## config.mk

```make
export PLATFORM = asap7
export DESIGN_NAME = avalon_dma_fetch
export DESIGN_NICKNAME = d
export VERILOG_FILES = /design/src/rtl/accel_pkg.sv /design/src/rtl/sync_fifo.sv /design/src/rtl/avalon_dma_fetch.sv
export SDC_FILE = /design/constraint.sdc
export NUM_CORES = 1
export LEC_CHECK = 0
export BUFFER_PORTS_ARGS = -buffer_cell BUFx2_ASAP7_75t_R
export CORE_AREA = 1 1 33.1 17.3
export CORNER = WC
export DETAILED_ROUTE_END_ITERATION = 10
export DIE_AREA = 0 0 34.1 18.3
export GPL_ROUTABILITY_DRIVEN = 0
export PLACE_DENSITY = 0.73
export SLEW_MARGIN = 20
export SYNTH_ARGS = -nofsm -noshare
export SYNTH_HDL_FRONTEND = slang
export SYNTH_SLANG_ARGS = --single-unit
```

## constraint.sdc

```tcl
# times in ps, capacitances in fF
create_clock -name clk -period 460 [get_ports clk]
set_clock_uncertainty 20 [all_clocks]
set_input_delay 115 -clock clk [delete_from_list [all_inputs] [get_ports clk]]
set_output_delay 115 -clock clk [all_outputs]
set_load 1 [all_outputs]
```

## src/rtl/accel_pkg.sv

```systemverilog
// Shared definitions for the block-cipher accelerator DMA paths.
//   fetch_state_t : states of the source-buffer fetch engine
//   BLK_W/WORD_W  : cipher block width and Avalon data width
//   blk_t         : one cipher block as stored in the DMA FIFOs
package accel_pkg;

    typedef enum logic [2:0] {IDLE, RD_LO, RD_HI, DRAIN, FINISH} fetch_state_t;

    localparam int BLK_W  = 64;
    localparam int WORD_W = 32;

    typedef logic [BLK_W-1:0] blk_t;

endpackage

```

## src/rtl/sync_fifo.sv

```systemverilog
// Single-clock FIFO with registered storage, shared by the DMA fetch and
// write-back paths.
// Ports:
//   clk, reset_n       : clock, asynchronous active-low reset (empties FIFO)
//   push, push_data    : write request and data; ignored when full unless a
//                        pop frees the slot in the same cycle
//   pop                : read request; ignored when empty
//   full, empty        : occupancy flags
//   head               : oldest entry, meaningful while !empty
module sync_fifo #(
    parameter int WIDTH = 64,
    parameter int DEPTH = 4
) (
    input  logic             clk,
    input  logic             reset_n,
    input  logic             push,
    input  logic [WIDTH-1:0] push_data,
    input  logic             pop,
    output logic             full,
    output logic             empty,
    output logic [WIDTH-1:0] head
);

    // DEPTH is a power of two, so the pointers wrap naturally.
    localparam int PTR_W = $clog2(DEPTH);
    localparam logic [PTR_W:0] DEPTH_CNT = (PTR_W+1)'(DEPTH);

    logic [WIDTH-1:0] mem [DEPTH];
    logic [PTR_W-1:0] wr_ptr;
    logic [PTR_W-1:0] rd_ptr;
    logic [PTR_W:0]   count;
    logic             do_push;
    logic             do_pop;

    assign full    = (count == DEPTH_CNT);
    assign empty   = (count == '0);
    assign do_pop  = pop && !empty;
    assign do_push = push && (!full || do_pop);
    assign head    = mem[rd_ptr];

    always_ff @(posedge clk or negedge reset_n) begin
        if (!reset_n) begin
            wr_ptr <= '0;
            rd_ptr <= '0;
            count  <= '0;
        end else begin
            if (do_push) wr_ptr <= wr_ptr + 1'b1;
            if (do_pop)  rd_ptr <= rd_ptr + 1'b1;
            case ({do_push, do_pop})
                2'b10:   count <= count + 1'b1;
                2'b01:   count <= count - 1'b1;
                default: count <= count;
            endcase
        end
    end

    // Storage is data only; emptiness is tracked by count, so no reset needed.
    always_ff @(posedge clk) begin
        if (do_push) mem[wr_ptr] <= push_data;
    end

endmodule

```

## src/rtl/avalon_dma_fetch.sv

```systemverilog
// Avalon-MM read initiator that fetches the cipher source buffer.
// Each 64-bit block is read as two 32-bit words (low word first), assembled,
// buffered in a sync_fifo and offered to the cipher core on a valid/ready
// stream.
// Ports:
//   clk, reset_n            : clock, asynchronous active-low reset
//   start, src_addr, num_blk: launch pulse, byte start address, block count
//   busy, done              : transfer in progress / one-cycle completion
//   avm_*                   : Avalon-MM read master (zero-latency reads)
//   blk_valid/data/ready    : block stream towards the cipher core
module avalon_dma_fetch
    import accel_pkg::*;
#(
    parameter int FIFO_DEPTH = 4,
    parameter int ADDR_W     = 32
) (
    input  logic              clk,
    input  logic              reset_n,
    input  logic              start,
    input  logic [31:0]       src_addr,
    input  logic [31:0]       num_blk,
    output logic              busy,
    output logic              done,
    output logic              avm_read,
    output logic [ADDR_W-1:0] avm_address,
    input  logic              avm_waitrequest,
    input  logic [WORD_W-1:0] avm_readdata,
    output logic              blk_valid,
    output blk_t              blk_data,
    input  logic              blk_ready
);

    fetch_state_t      state;
    fetch_state_t      state_nxt;
    logic [ADDR_W-1:0] addr_q;
    logic [31:0]       cnt_q;
    logic [WORD_W-1:0] lo_q;
    logic              word_acc;
    logic              push;
    logic              fifo_full;
    logic              fifo_empty;
    logic              unused_addr_bits;

    // Word addresses only; the byte offset is dropped on load.
    assign unused_addr_bits = ^src_addr[1:0];

    assign word_acc    = avm_read && !avm_waitrequest;
    assign avm_address = addr_q;
    assign busy        = (state != IDLE);
    assign done        = (state == FINISH);
    assign blk_valid   = !fifo_empty;

    always_ff @(posedge clk or negedge reset_n) begin
        if (!reset_n) state <= IDLE;
        else          state <= state_nxt;
    end

    always_comb begin
        state_nxt = state;
        avm_read  = 1'b0;
        push      = 1'b0;
        case (state)
            IDLE: begin
                if (start) state_nxt = (num_blk != 32'd0) ? RD_LO : FINISH;
            end
            RD_LO: begin
                // A block is only started when its FIFO slot is guaranteed,
                // which lets RD_HI push unconditionally.
                avm_read = !fifo_full;
                if (word_acc) state_nxt = RD_HI;
            end
            RD_HI: begin
                avm_read = 1'b1;
                if (word_acc) begin
                    push      = 1'b1;
                    state_nxt = (cnt_q == 32'd1) ? DRAIN : RD_LO;
                end
            end
            DRAIN: begin
                if (fifo_empty) state_nxt = FINISH;
            end
            FINISH: state_nxt = IDLE;
            default: state_nxt = IDLE;
        endcase
    end

    always_ff @(posedge clk or negedge reset_n) begin
        if (!reset_n) begin
            addr_q <= '0;
            cnt_q  <= '0;
        end else begin
            if (state == IDLE && start) begin
                addr_q <= {src_addr[ADDR_W-1:2], 2'b00};
                cnt_q  <= num_blk;
            end else if (word_acc) begin
                // Modulo 2^ADDR_W: wraps past the top of the address space.
                addr_q <= addr_q + ADDR_W'(4);
                if (state == RD_HI) cnt_q <= cnt_q - 32'd1;
            end
        end
    end

    always_ff @(posedge clk) begin
        if (word_acc && state == RD_LO) lo_q <= avm_readdata;
    end

    sync_fifo #(
        .WIDTH (BLK_W),
        .DEPTH (FIFO_DEPTH)
    ) u_fifo (
        .clk       (clk),
        .reset_n   (reset_n),
        .push      (push),
        .push_data ({avm_readdata, lo_q}),
        .pop       (blk_ready),
        .full      (fifo_full),
        .empty     (fifo_empty),
        .head      (blk_data)
    );

endmodule

```

Yosys cells after proc, flatten, opt, wreduce, memory -nomap -nowiden
Memories as Yosys holds them, arrays and structs flattened.
Index checks and enable logic that the tools add are counted.
{ "classes": {"reduce_logical": 18, "n_addsub": 6, "muxes": 18, "eq_ne": 12} }
{ "op_table": {"columns": ["cell", "count"], "rows": [
  ["32-bit two-way mux", 5],
  ["32-bit by 3-bit adder with 32-bit output, second input constant", 1],
  ["32-bit by 1-bit equality test with 1-bit output, second input constant", 1],
  ["32-bit nonzero test", 1],
  ["32-bit by 1-bit subtractor with 32-bit output, second input constant", 1],
  ["3-bit two-way mux", 5],
  ["3-bit one-hot mux with 4 select lines", 1],
  ["3-bit by 2-bit equality test with 1-bit output, second input constant", 2],
  ["3-bit equality test, second input constant", 2],
  ["3-bit logical NOT", 2],
  ["2-bit != test, second input constant", 3],
  ["3-bit one-hot mux with 2 select lines", 1],
  ["2-bit nonzero test", 3],
  ["1-bit logical AND", 5],
  ["2-bit by 1-bit adder with 2-bit output, second input constant", 2],
  ["1-bit two-way mux", 4],
  ["4-bit AND reduction", 1],
  ["3-bit by 1-bit adder with 3-bit output, second input constant", 1],
  ["3-bit by 1-bit equality test with 1-bit output, second input constant", 1],
  ["1-bit logical NOT", 3],
  ["3-bit nonzero test", 1],
  ["3-bit by 1-bit subtractor with 3-bit output, second input constant", 1],
  ["2-bit by 1-bit equality test with 1-bit output, second input constant", 1],
  ["2-bit equality test, second input constant", 1],
  ["5 further kinds", 5]
]} }
{ "word_totals": {"ramBits": 256, "out_inout_bits": 100, "n_memories": 1, "in_bits": 101, "word_cells": 62, "reg_bits": 106} }
{ "mem_list": {"columns": ["name", "words", "width", "read_ports", "rd_clocked_by_memory_dff", "write_ports", "line_no", "text"], "rows": [
  ["u_fifo.mem", 4, 64, 1, 0, 1, "sync_fifo.sv:28", "logic [WIDTH-1:0] mem [DEPTH];"]
]} }

Depth between registers and ports, before layout
Gate-level depths: netlist of the first run.
{ "logic_depth": {"word_depth": 9, "depth_mapped": 10} }

By module
From an unflattened synthesis of the first run, not the netlist that was laid out.
{ "hier_totals": {"hier_cells": 2030, "area_unflattened_um2": 262.484} }
{ "by_module_without_submodules": {"columns": ["mod", "instances", "seq_area_each_um2", "area_each_um2", "cells_per_inst"], "rows": [
  ["sync_fifo", 1, 77.303, 177.832, 1387],
  ["avalon_dma_fetch", 1, 33.971, 84.651, 643]
]} }

Worst setup path after synthesis of the first run
Ideal clock, no wire load.
{ "synth_timing": {"path_type": "register to register", "from": "reg addr_q[3], in the netlist avm_address[3]", "to": "reg addr_q[30], in the netlist avm_address[30]", "path_stages_with_launch": 7, "setup_slack_ps": -56.9, "synth_period_minus_slack_ps": 516.9, "t_arrival_ps": 458.1, "t_required_ps": 401.1, "path_cell_list": "DFFASRHQNx1 > OR4x1 > BUFx6f > OR3x2 > OR5x1 > OA211x2 > AOI211x1"} }
{ "synth_via": {"elab_chain_cells": 3} }
{ "synth_lines": {"columns": ["element", "line_no", "text"], "rows": [
  ["from (decl)", "avalon_dma_fetch.sv:35", "logic [ADDR_W-1:0] addr_q;"],
  ["from (signal assigned)", "avalon_dma_fetch.sv:93", "addr_q <= {src_addr[ADDR_W-1:2], 2'b00};"],
  ["from (signal assigned)", "avalon_dma_fetch.sv:97", "addr_q <= addr_q + ADDR_W'(4);"],
  ["32-bit by 3-bit adder with 32-bit output", "avalon_dma_fetch.sv:97", null],
  ["32-bit two-way mux", "avalon_dma_fetch.sv:95", "end else if (word_acc) begin"],
  ["32-bit two-way mux", "avalon_dma_fetch.sv:92", "if (state == IDLE && start) begin"]
]} }
Every way passes these cells. The select of a mux whose other input is x is not followed.
A chain may end at the register's enable or synchronous reset.

Worst setup path in the final report of the first run
{ "layout_timing": {"from": "reg u_fifo.rd_ptr[0]", "to": "out blk_data[30]"} }
{ "layout_via": {"elab_chain_cells": 1} }
{ "layout_lines": {"columns": ["element", "line_no", "text"], "rows": [
  ["from (decl)", "sync_fifo.sv:30", "logic [PTR_W-1:0] rd_ptr;"],
  ["from (signal assigned)", "sync_fifo.sv:48", "if (do_pop) rd_ptr <= rd_ptr + 1'b1;"],
  ["memory read 4 x 64 bit", null, null],
  ["to (decl)", "avalon_dma_fetch.sv:29", "output blk_t blk_data,"]
]} }
Every way passes these cells.

==> results of run 1 <==
layout by cell type, fill, tap and decap left out, types with 69 or more instances in the layout:
cell type	n
NOR2x1	170
INVx1	187
BUFx6f	72
DFFASRHQNx1	72
NAND2x1	134
BUFx2	320
TIEHIx1	72
AO21x1	331
DFFHQNx1	288
AND2x2	144
AOI21x1	74
OA211x2	80
BUFx3	72
OA21x2	69
critical path, stage by stage, from the launching register on:
cell,delay (ps)
DFFASRHQNx1,100
BUFx6f,50
BUFx3,48
NAND2x1,16
OA211x2,54
AO21x1,43
BUFx2,36
logic make-up after synthesis:
logic type,Yosys count,share of synthesized area (%)
AOI/OAI and AO/OA,636,25.86
xor gates and xnor gates,14,0.8813
buffers and inverters,342,7.754
DFF,360,43.68
other,2,0.03434
and+or+nand+nor,614,21.80
through the flow:
step	hold slack [ps]	cells	instance area, µm²	setup TNS (ps)	worst slack (ps)
6_report	7.640	2575	310.1	-18182	-155.8
5_1_grt	0.9924	2575	310.1	-22487	-171.0
4_1_cts	1.359	2524	300.6	-10202	-154.5
3_5_place_dp	59.25	2435	284.4	-2140	-19.35
3_3_place_gp	58.36	2435	284.4	-1520	-18.92
2_1_floorplan	56.69	2040	258.6	-152.9	-53.37
worst max-delay path by stage:
stage / end / slack, ps / depth (start not counted)
2_1_floorplan: avm_address[30] / -53 / 6
3_3_place_gp: avm_address[30] / -19 / 5
3_5_place_dp: avm_address[30] / -19 / 5
4_1_cts: blk_data[62] / -154 / 6
5_1_grt: blk_data[30] / -171 / 6
6_report: blk_data[30] / -156 / 6
power groups by stage:
| stage | Sequential (mW) | Clock (mW) | Combinational (mW) |
|---|---|---|---|
| floorplan | 1.66 | 0 | 1.49 |
| global placement | 1.68 | 0 | 1.97 |
| detailed placement | 1.68 | 0 | 1.99 |
| CTS | 1.66 | 0.525 | 2.12 |
| global route | 1.69 | 0.546 | 2.30 |
| finish | 1.67 | 0.525 | 2.21 |
routing by layer:
| layer | up-vias | wire (µm) | track usage, % | share of wire [%] |
|---|---|---|---|---|
| M1 | 7420 | - | - | - |
| M2 | 10807 | 2521 | 30.69 | 38 |
| M3 | 1634 | 2855 | 20.63 | 43 |
| M4 | 251 | 1070 | 4.103 | 16 |
| M5 | 0 | 204 | 2.329 | 3.1 |
| M6 | 0 | 0 | 0 | 0 |
| M7 | - | 0 | 0 | 0 |
layout make-up:
cell class	count	area [µm²]
flip-flops and latches	360	111.3
clock buffers	27	7.130
multi-input cells	1265	126.6
clock inverters	6	1.487
repair buffers	496	47.18
inverters	196	8.733
fillers	2497	208.7
well taps	151	4.403
tie cells	74	3.237
flip-flops by register name, indices dropped and copies added, names as in the netlist:
register	flops
state	3
u_fifo.mem	256
cnt_q	32
lo_q	32
u_fifo.wr_ptr	2
u_fifo.rd_ptr	2
avm_address	30
u_fifo.count	3
timing repair:
item | CTS | global route
gates resized for setup | 107 | 127
gates cloned | 3 | 23
endpoints found under the setup margin | 104 | 389
setup buffers | 44 | 29
hold buffers | 10 | 5
endpoints found under the hold margin | 27 | 5
pin swaps | 18 | 30
==> run metrics, run 1 <==
status=complete, but fails checks; failing checks=setup timing; Final WS setup=-155.8 ps; GRT overflow=0; unrepaired setup endpoints after global routing=yes; top-count cell post-synth=AO21x1; DRC Markers=0; Synth area leader=DFFHQNx1; Critical Path Source Type=flop; LEAKAGE=3900 nW; hold depth=2; R2R cell count=11; Post-synth top flop=DFFHQNx1; Seq cells post-synth=360; WP data arrival=481 ps; FF-to-FF Start=state[0]; R2R setup slack=-68 ps; WHS Endpoint=avm_address[27]; Final Hold Viols=0; fmax=1624 MHz; Ports=201; Num CTS Buffers=19; Syn Inst Count=1968; vias per cell=7.810; proportion of layout cells with a drive suffix above 1=38.12%; Initial Utilization=49.11%; ANT cells=0; Net Sw Frac=35.11%; # setup viols final=391; overall power=4.396 mW; nets=2513; HPWL Detailed=4432 µm; H-tree depth=1; max cap viols=0; Reg clk slew, reported paths=26 ps; Worst Hold Class=in -> reg; combinational share of power=50.2%; internal power=2.849 mW; CTS tree=built; synthesized area per cell=0.1295 µm²; Core Rows=60; fin util=59.77%; CP Data Required Time=325 ps; area share of the largest cell type after synthesis=32.96%; later-pin clock latency in the skew report=132 ps; final worst path period share=133.9%; number of DRC markers in iteration 0=465; Netlist cell types=44; Peak VDD IR=6.648 mV; Max Slew Vio Count=0; Seq/Total Area, Yosys=43.68%; worst slew pin tran=189.5 ps; All-Layer GR Usage=11.69%; Clk network pwr share=11.9%; min-delay src=src_addr[27]; WL final=6652 µm; min cycle time layout=615.8 ps; async set-reset flop share out of synthesis=20.00%; most common library cells after synthesis=AO21x1 (331), DFFHQNx1 (288), INVx1 (196); Routed Antenna Nets=0; Flop pwr share=37.9%; Die Area=624.0 µm²; Slew Limit Headroom=40.77%; port bufs=196; largest net degree at the start of global routing=65; crit-path max FO=11; WL per Instance=2.583 µm; first-pass GRT wire length=9488 µm; Die W=34.10 µm; clk root buf=BUFx8; clock buffer depth=3; Core Area=518.8 µm²; Die Y=18.30 µm; top cells by area, synth=DFFHQNx1 (33%), AO21x1 (11%), DFFASRHQNx1 (11%); Synth Cell Area=254.8 µm²; CP Capture Type=output port; Net Sw Power=1.543 mW; synthesis-to-finish area growth=21.71%; worst setup path startpoint=u_fifo.rd_ptr[0]; DR pass1 iterations=4; Ys Warns=1; CP Class=reg -> out; Power Density=14180 nW/µm²; FF-to-FF End=u_fifo.mem[3][9]; vias in the first global route=17823; clk sinks=360; Via Count=20112
No activity file was read; power rests on OpenSTA's default activity.
==> inputs of run 2 (changes only) <==
- PLACE_DENSITY: 0.73 -> 0.71
- clock period: 460 -> 628 ps (I/O delays scaled with it)
==> run 2 against run 1 <==
The run still ends with setup timing unresolved. Critical path depth grew 1. Hold slack better by 25 ps. Sequential share of layout area increased by 2.7 points. Clock-buffer cell count is the same. Sequential power fell by 26%. Highest routed layer is now M6. Combinational power shrank 32%. Worst setup slack better by 120 ps. Global-route usage down 0.51 points. Utilization shrank 4.2 points. Largest power group unchanged. Final cell count down 8.2%. First-iteration DRC count grew 5.2%. Clock power down 29%.
==> run metrics, run 2 (synthesized netlist as in run 1, its figures left out) <==
vias in the first global route=16869 (-5.4%); R2R setup slack=60 ps (+128 ps); failing checks=setup timing; Core Area=518.8 µm² (unchanged); FF-to-FF Start=avm_address[2]; CP Data Required Time=451 ps (+126 ps); DRC Markers=0 (unchanged); ANT cells=0 (unchanged); Die Area=624.0 µm² (unchanged); clk sinks=360 (unchanged); Final WS setup=-37.26 ps (+118.5 ps); most frequent CP cell=BUFx12f; R2R cell count=6 (-5); Initial Utilization=49.11% (unchanged); Die W=34.10 µm (unchanged); clk root buf=BUFx8; Reg with most FFs=u_fifo.mem; All-Layer GR Usage=11.18% (-0.51 points); HPWL Detailed=4084 µm (-7.9%); nets=2302 (-8.4%); Worst Hold Class=in -> async; Final Hold Viols=0 (unchanged); overall power=3.109 mW (-29%); final worst path period share=105.9%; biggest regs=u_fifo.mem: 256 flops, cnt_q: 32 flops, lo_q: 32 flops; DR pass1 iterations=5 (+1); Reg clk slew, reported paths=28 ps (about the same); # setup viols final=64 (-84%); H-tree depth=1 (unchanged); final setup TNS=-1384 ps (+16798 ps); Max Slew Vio Count=0 (unchanged); later-pin clock latency in the skew report=128 ps (-4 ps); Slew Limit Headroom=20.49% (-20 points); max cap viols=0 (unchanged); min cycle time layout=665.3 ps; max reg flops=256 (unchanged); fmax=1503 MHz; status=complete, but fails checks; vias per cell=8.063 (+3.2%); Hold Slack=32.97 ps (+25.33 ps); crit-path max FO=14 (+3); commonest non-fill, non-tap cells in the layout=AO21x1 (327), DFFHQNx1 (288), INVx1 (195); CP max stage cell=DFFASRHQNx1; CP max stage delay=88 ps (-12 ps); fin util=55.56% (-4.2 points); leading cell type in the layout, fill and taps excluded=AO21x1; largest net degree at the start of global routing=65 (unchanged); proportion of layout cells with a drive suffix above 1=30.88% (-7.2 points); CTS tree=built; M4 routed WL=768 µm (-28%); number of DRC markers in iteration 0=489 (+5.2%); worst slew pin tran=254.4 ps (+64.88 ps); fill cell count=2567 (+2.8%); Core Rows=60 (unchanged); CP Cell Sequence=BUFx6f > BUFx12f > BUFx12f > NAND2x1 > OA211x2 > AO21x1 > BUFx3; pre-CTS setup slack=21.74 ps (+41.09 ps); CP Class=reg -> out; cts hold-fix bufs=0 (-10); M3 WL post-DR=2583 µm (-9.5%); LEAKAGE=3307 nW (-15%); clock buffer depth=3 (unchanged); WL final=6040 µm (-9.2%); Seq. cell area=111.3 µm² (unchanged); Power Density=10790 nW/µm² (-24%); area of the multi-input gates=124.0 µm² (-2.1%); Via Count=19054 (-5.3%); Routed Antenna Nets=0 (unchanged); first-pass GRT wire length=9060 µm (-4.5%); worst path bufs/invs=4 (+1); Peak VDD IR=4.737 mV (-29%); synthesis-to-finish area growth=13.12%; port bufs=196 (unchanged); WL per Instance=2.556 µm (-1.1%); Ports=201 (unchanged); Critical Path Source Type=flop; Largest delay share family, worst path=buffers and inverters; WL M2=2483 µm (-1.5%); Num CTS Buffers=19 (unchanged); GRT overflow=0 (unchanged); Die Y=18.30 µm (unchanged); WP data arrival=488 ps (+7 ps); FF-to-FF End=avm_address[19]; unrepaired setup endpoints after global routing=yes; CP Capture Type=output port
[run 2: changes by cell type in the layout (fill, tap and decap cells not counted), sizes merged]
cell     delta
AND2        -1
BUF       -210
CKINVDC     -1
[run 2: worst max path at each step]
stage                                   end              from  cells after the start  slack, ps
after CTS                      blk_data[46]  u_fifo.rd_ptr[0]                      7        -27
after global placement    u_fifo.mem[0][11]   avm_waitrequest                      8         28
final                          blk_data[60]  u_fifo.rd_ptr[0]                      7        -37
after global routing           blk_data[23]  u_fifo.rd_ptr[0]                      7        -46
after floorplan           u_fifo.mem[0][10]   avm_waitrequest                      8        105
after detailed placement  u_fifo.mem[0][14]   avm_waitrequest                      8         22
[run 2: final cells by class]
class / count / area share [%]
tap: 151 / 1.528
inverter: 196 / 2.980
multi-input combinational: 1264 / 43.03
clock inverter: 5 / 0.3946
tie: 74 / 1.123
sequential: 360 / 38.61
timing repair buffer: 286 / 9.895
clock buffer: 27 / 2.443
[run 2: where the power goes]
group	switching (mW)	internal [mW]
Combinational	0.676	0.818
Clock	0.186	0.187
Sequential	0.223	1.02
Total	1.09	2.02
[run 2: worst register-to-register path: cells and delay by family, from the launching register on]
kind | cells | stage delay (ps)
AO/OA/AOI/OAI | 2 | 59
flip-flops | 1 | 121
AND/OR/NAND/NOR | 3 | 270
buffers and inverters | 1 | 61
[run 2: metal layers]
layer  up-vias  share of wire (%)  track usage [%]
M1        6997                  -                -
M2       10465                 41            29.89
M3        1368                 43            19.84
M4         222                 13            3.172
M5           2                3.4            2.265
M6           0              0.033                0
M7           -                  0                0
[run 2: what timing repair did]
action                     4_1_cts  5_1_grt
setup endpoints to repair       65       65
hold endpoints to repair         0        0
gates cloned                     9        9
setup buffers                   10        3
pin swaps                        1        0
gates resized for setup        138       22
[run 2: metrics by stage]
| step | std cells | instance area (µm²) |
|---|---|---|
| final | 2363 | 288.2 |
| after global routing | 2363 | 288.2 |
| after CTS | 2351 | 286.5 |
| after detailed placement | 2300 | 272.4 |
| after global placement | 2300 | 272.4 |
| after floorplan | 2040 | 257.9 |
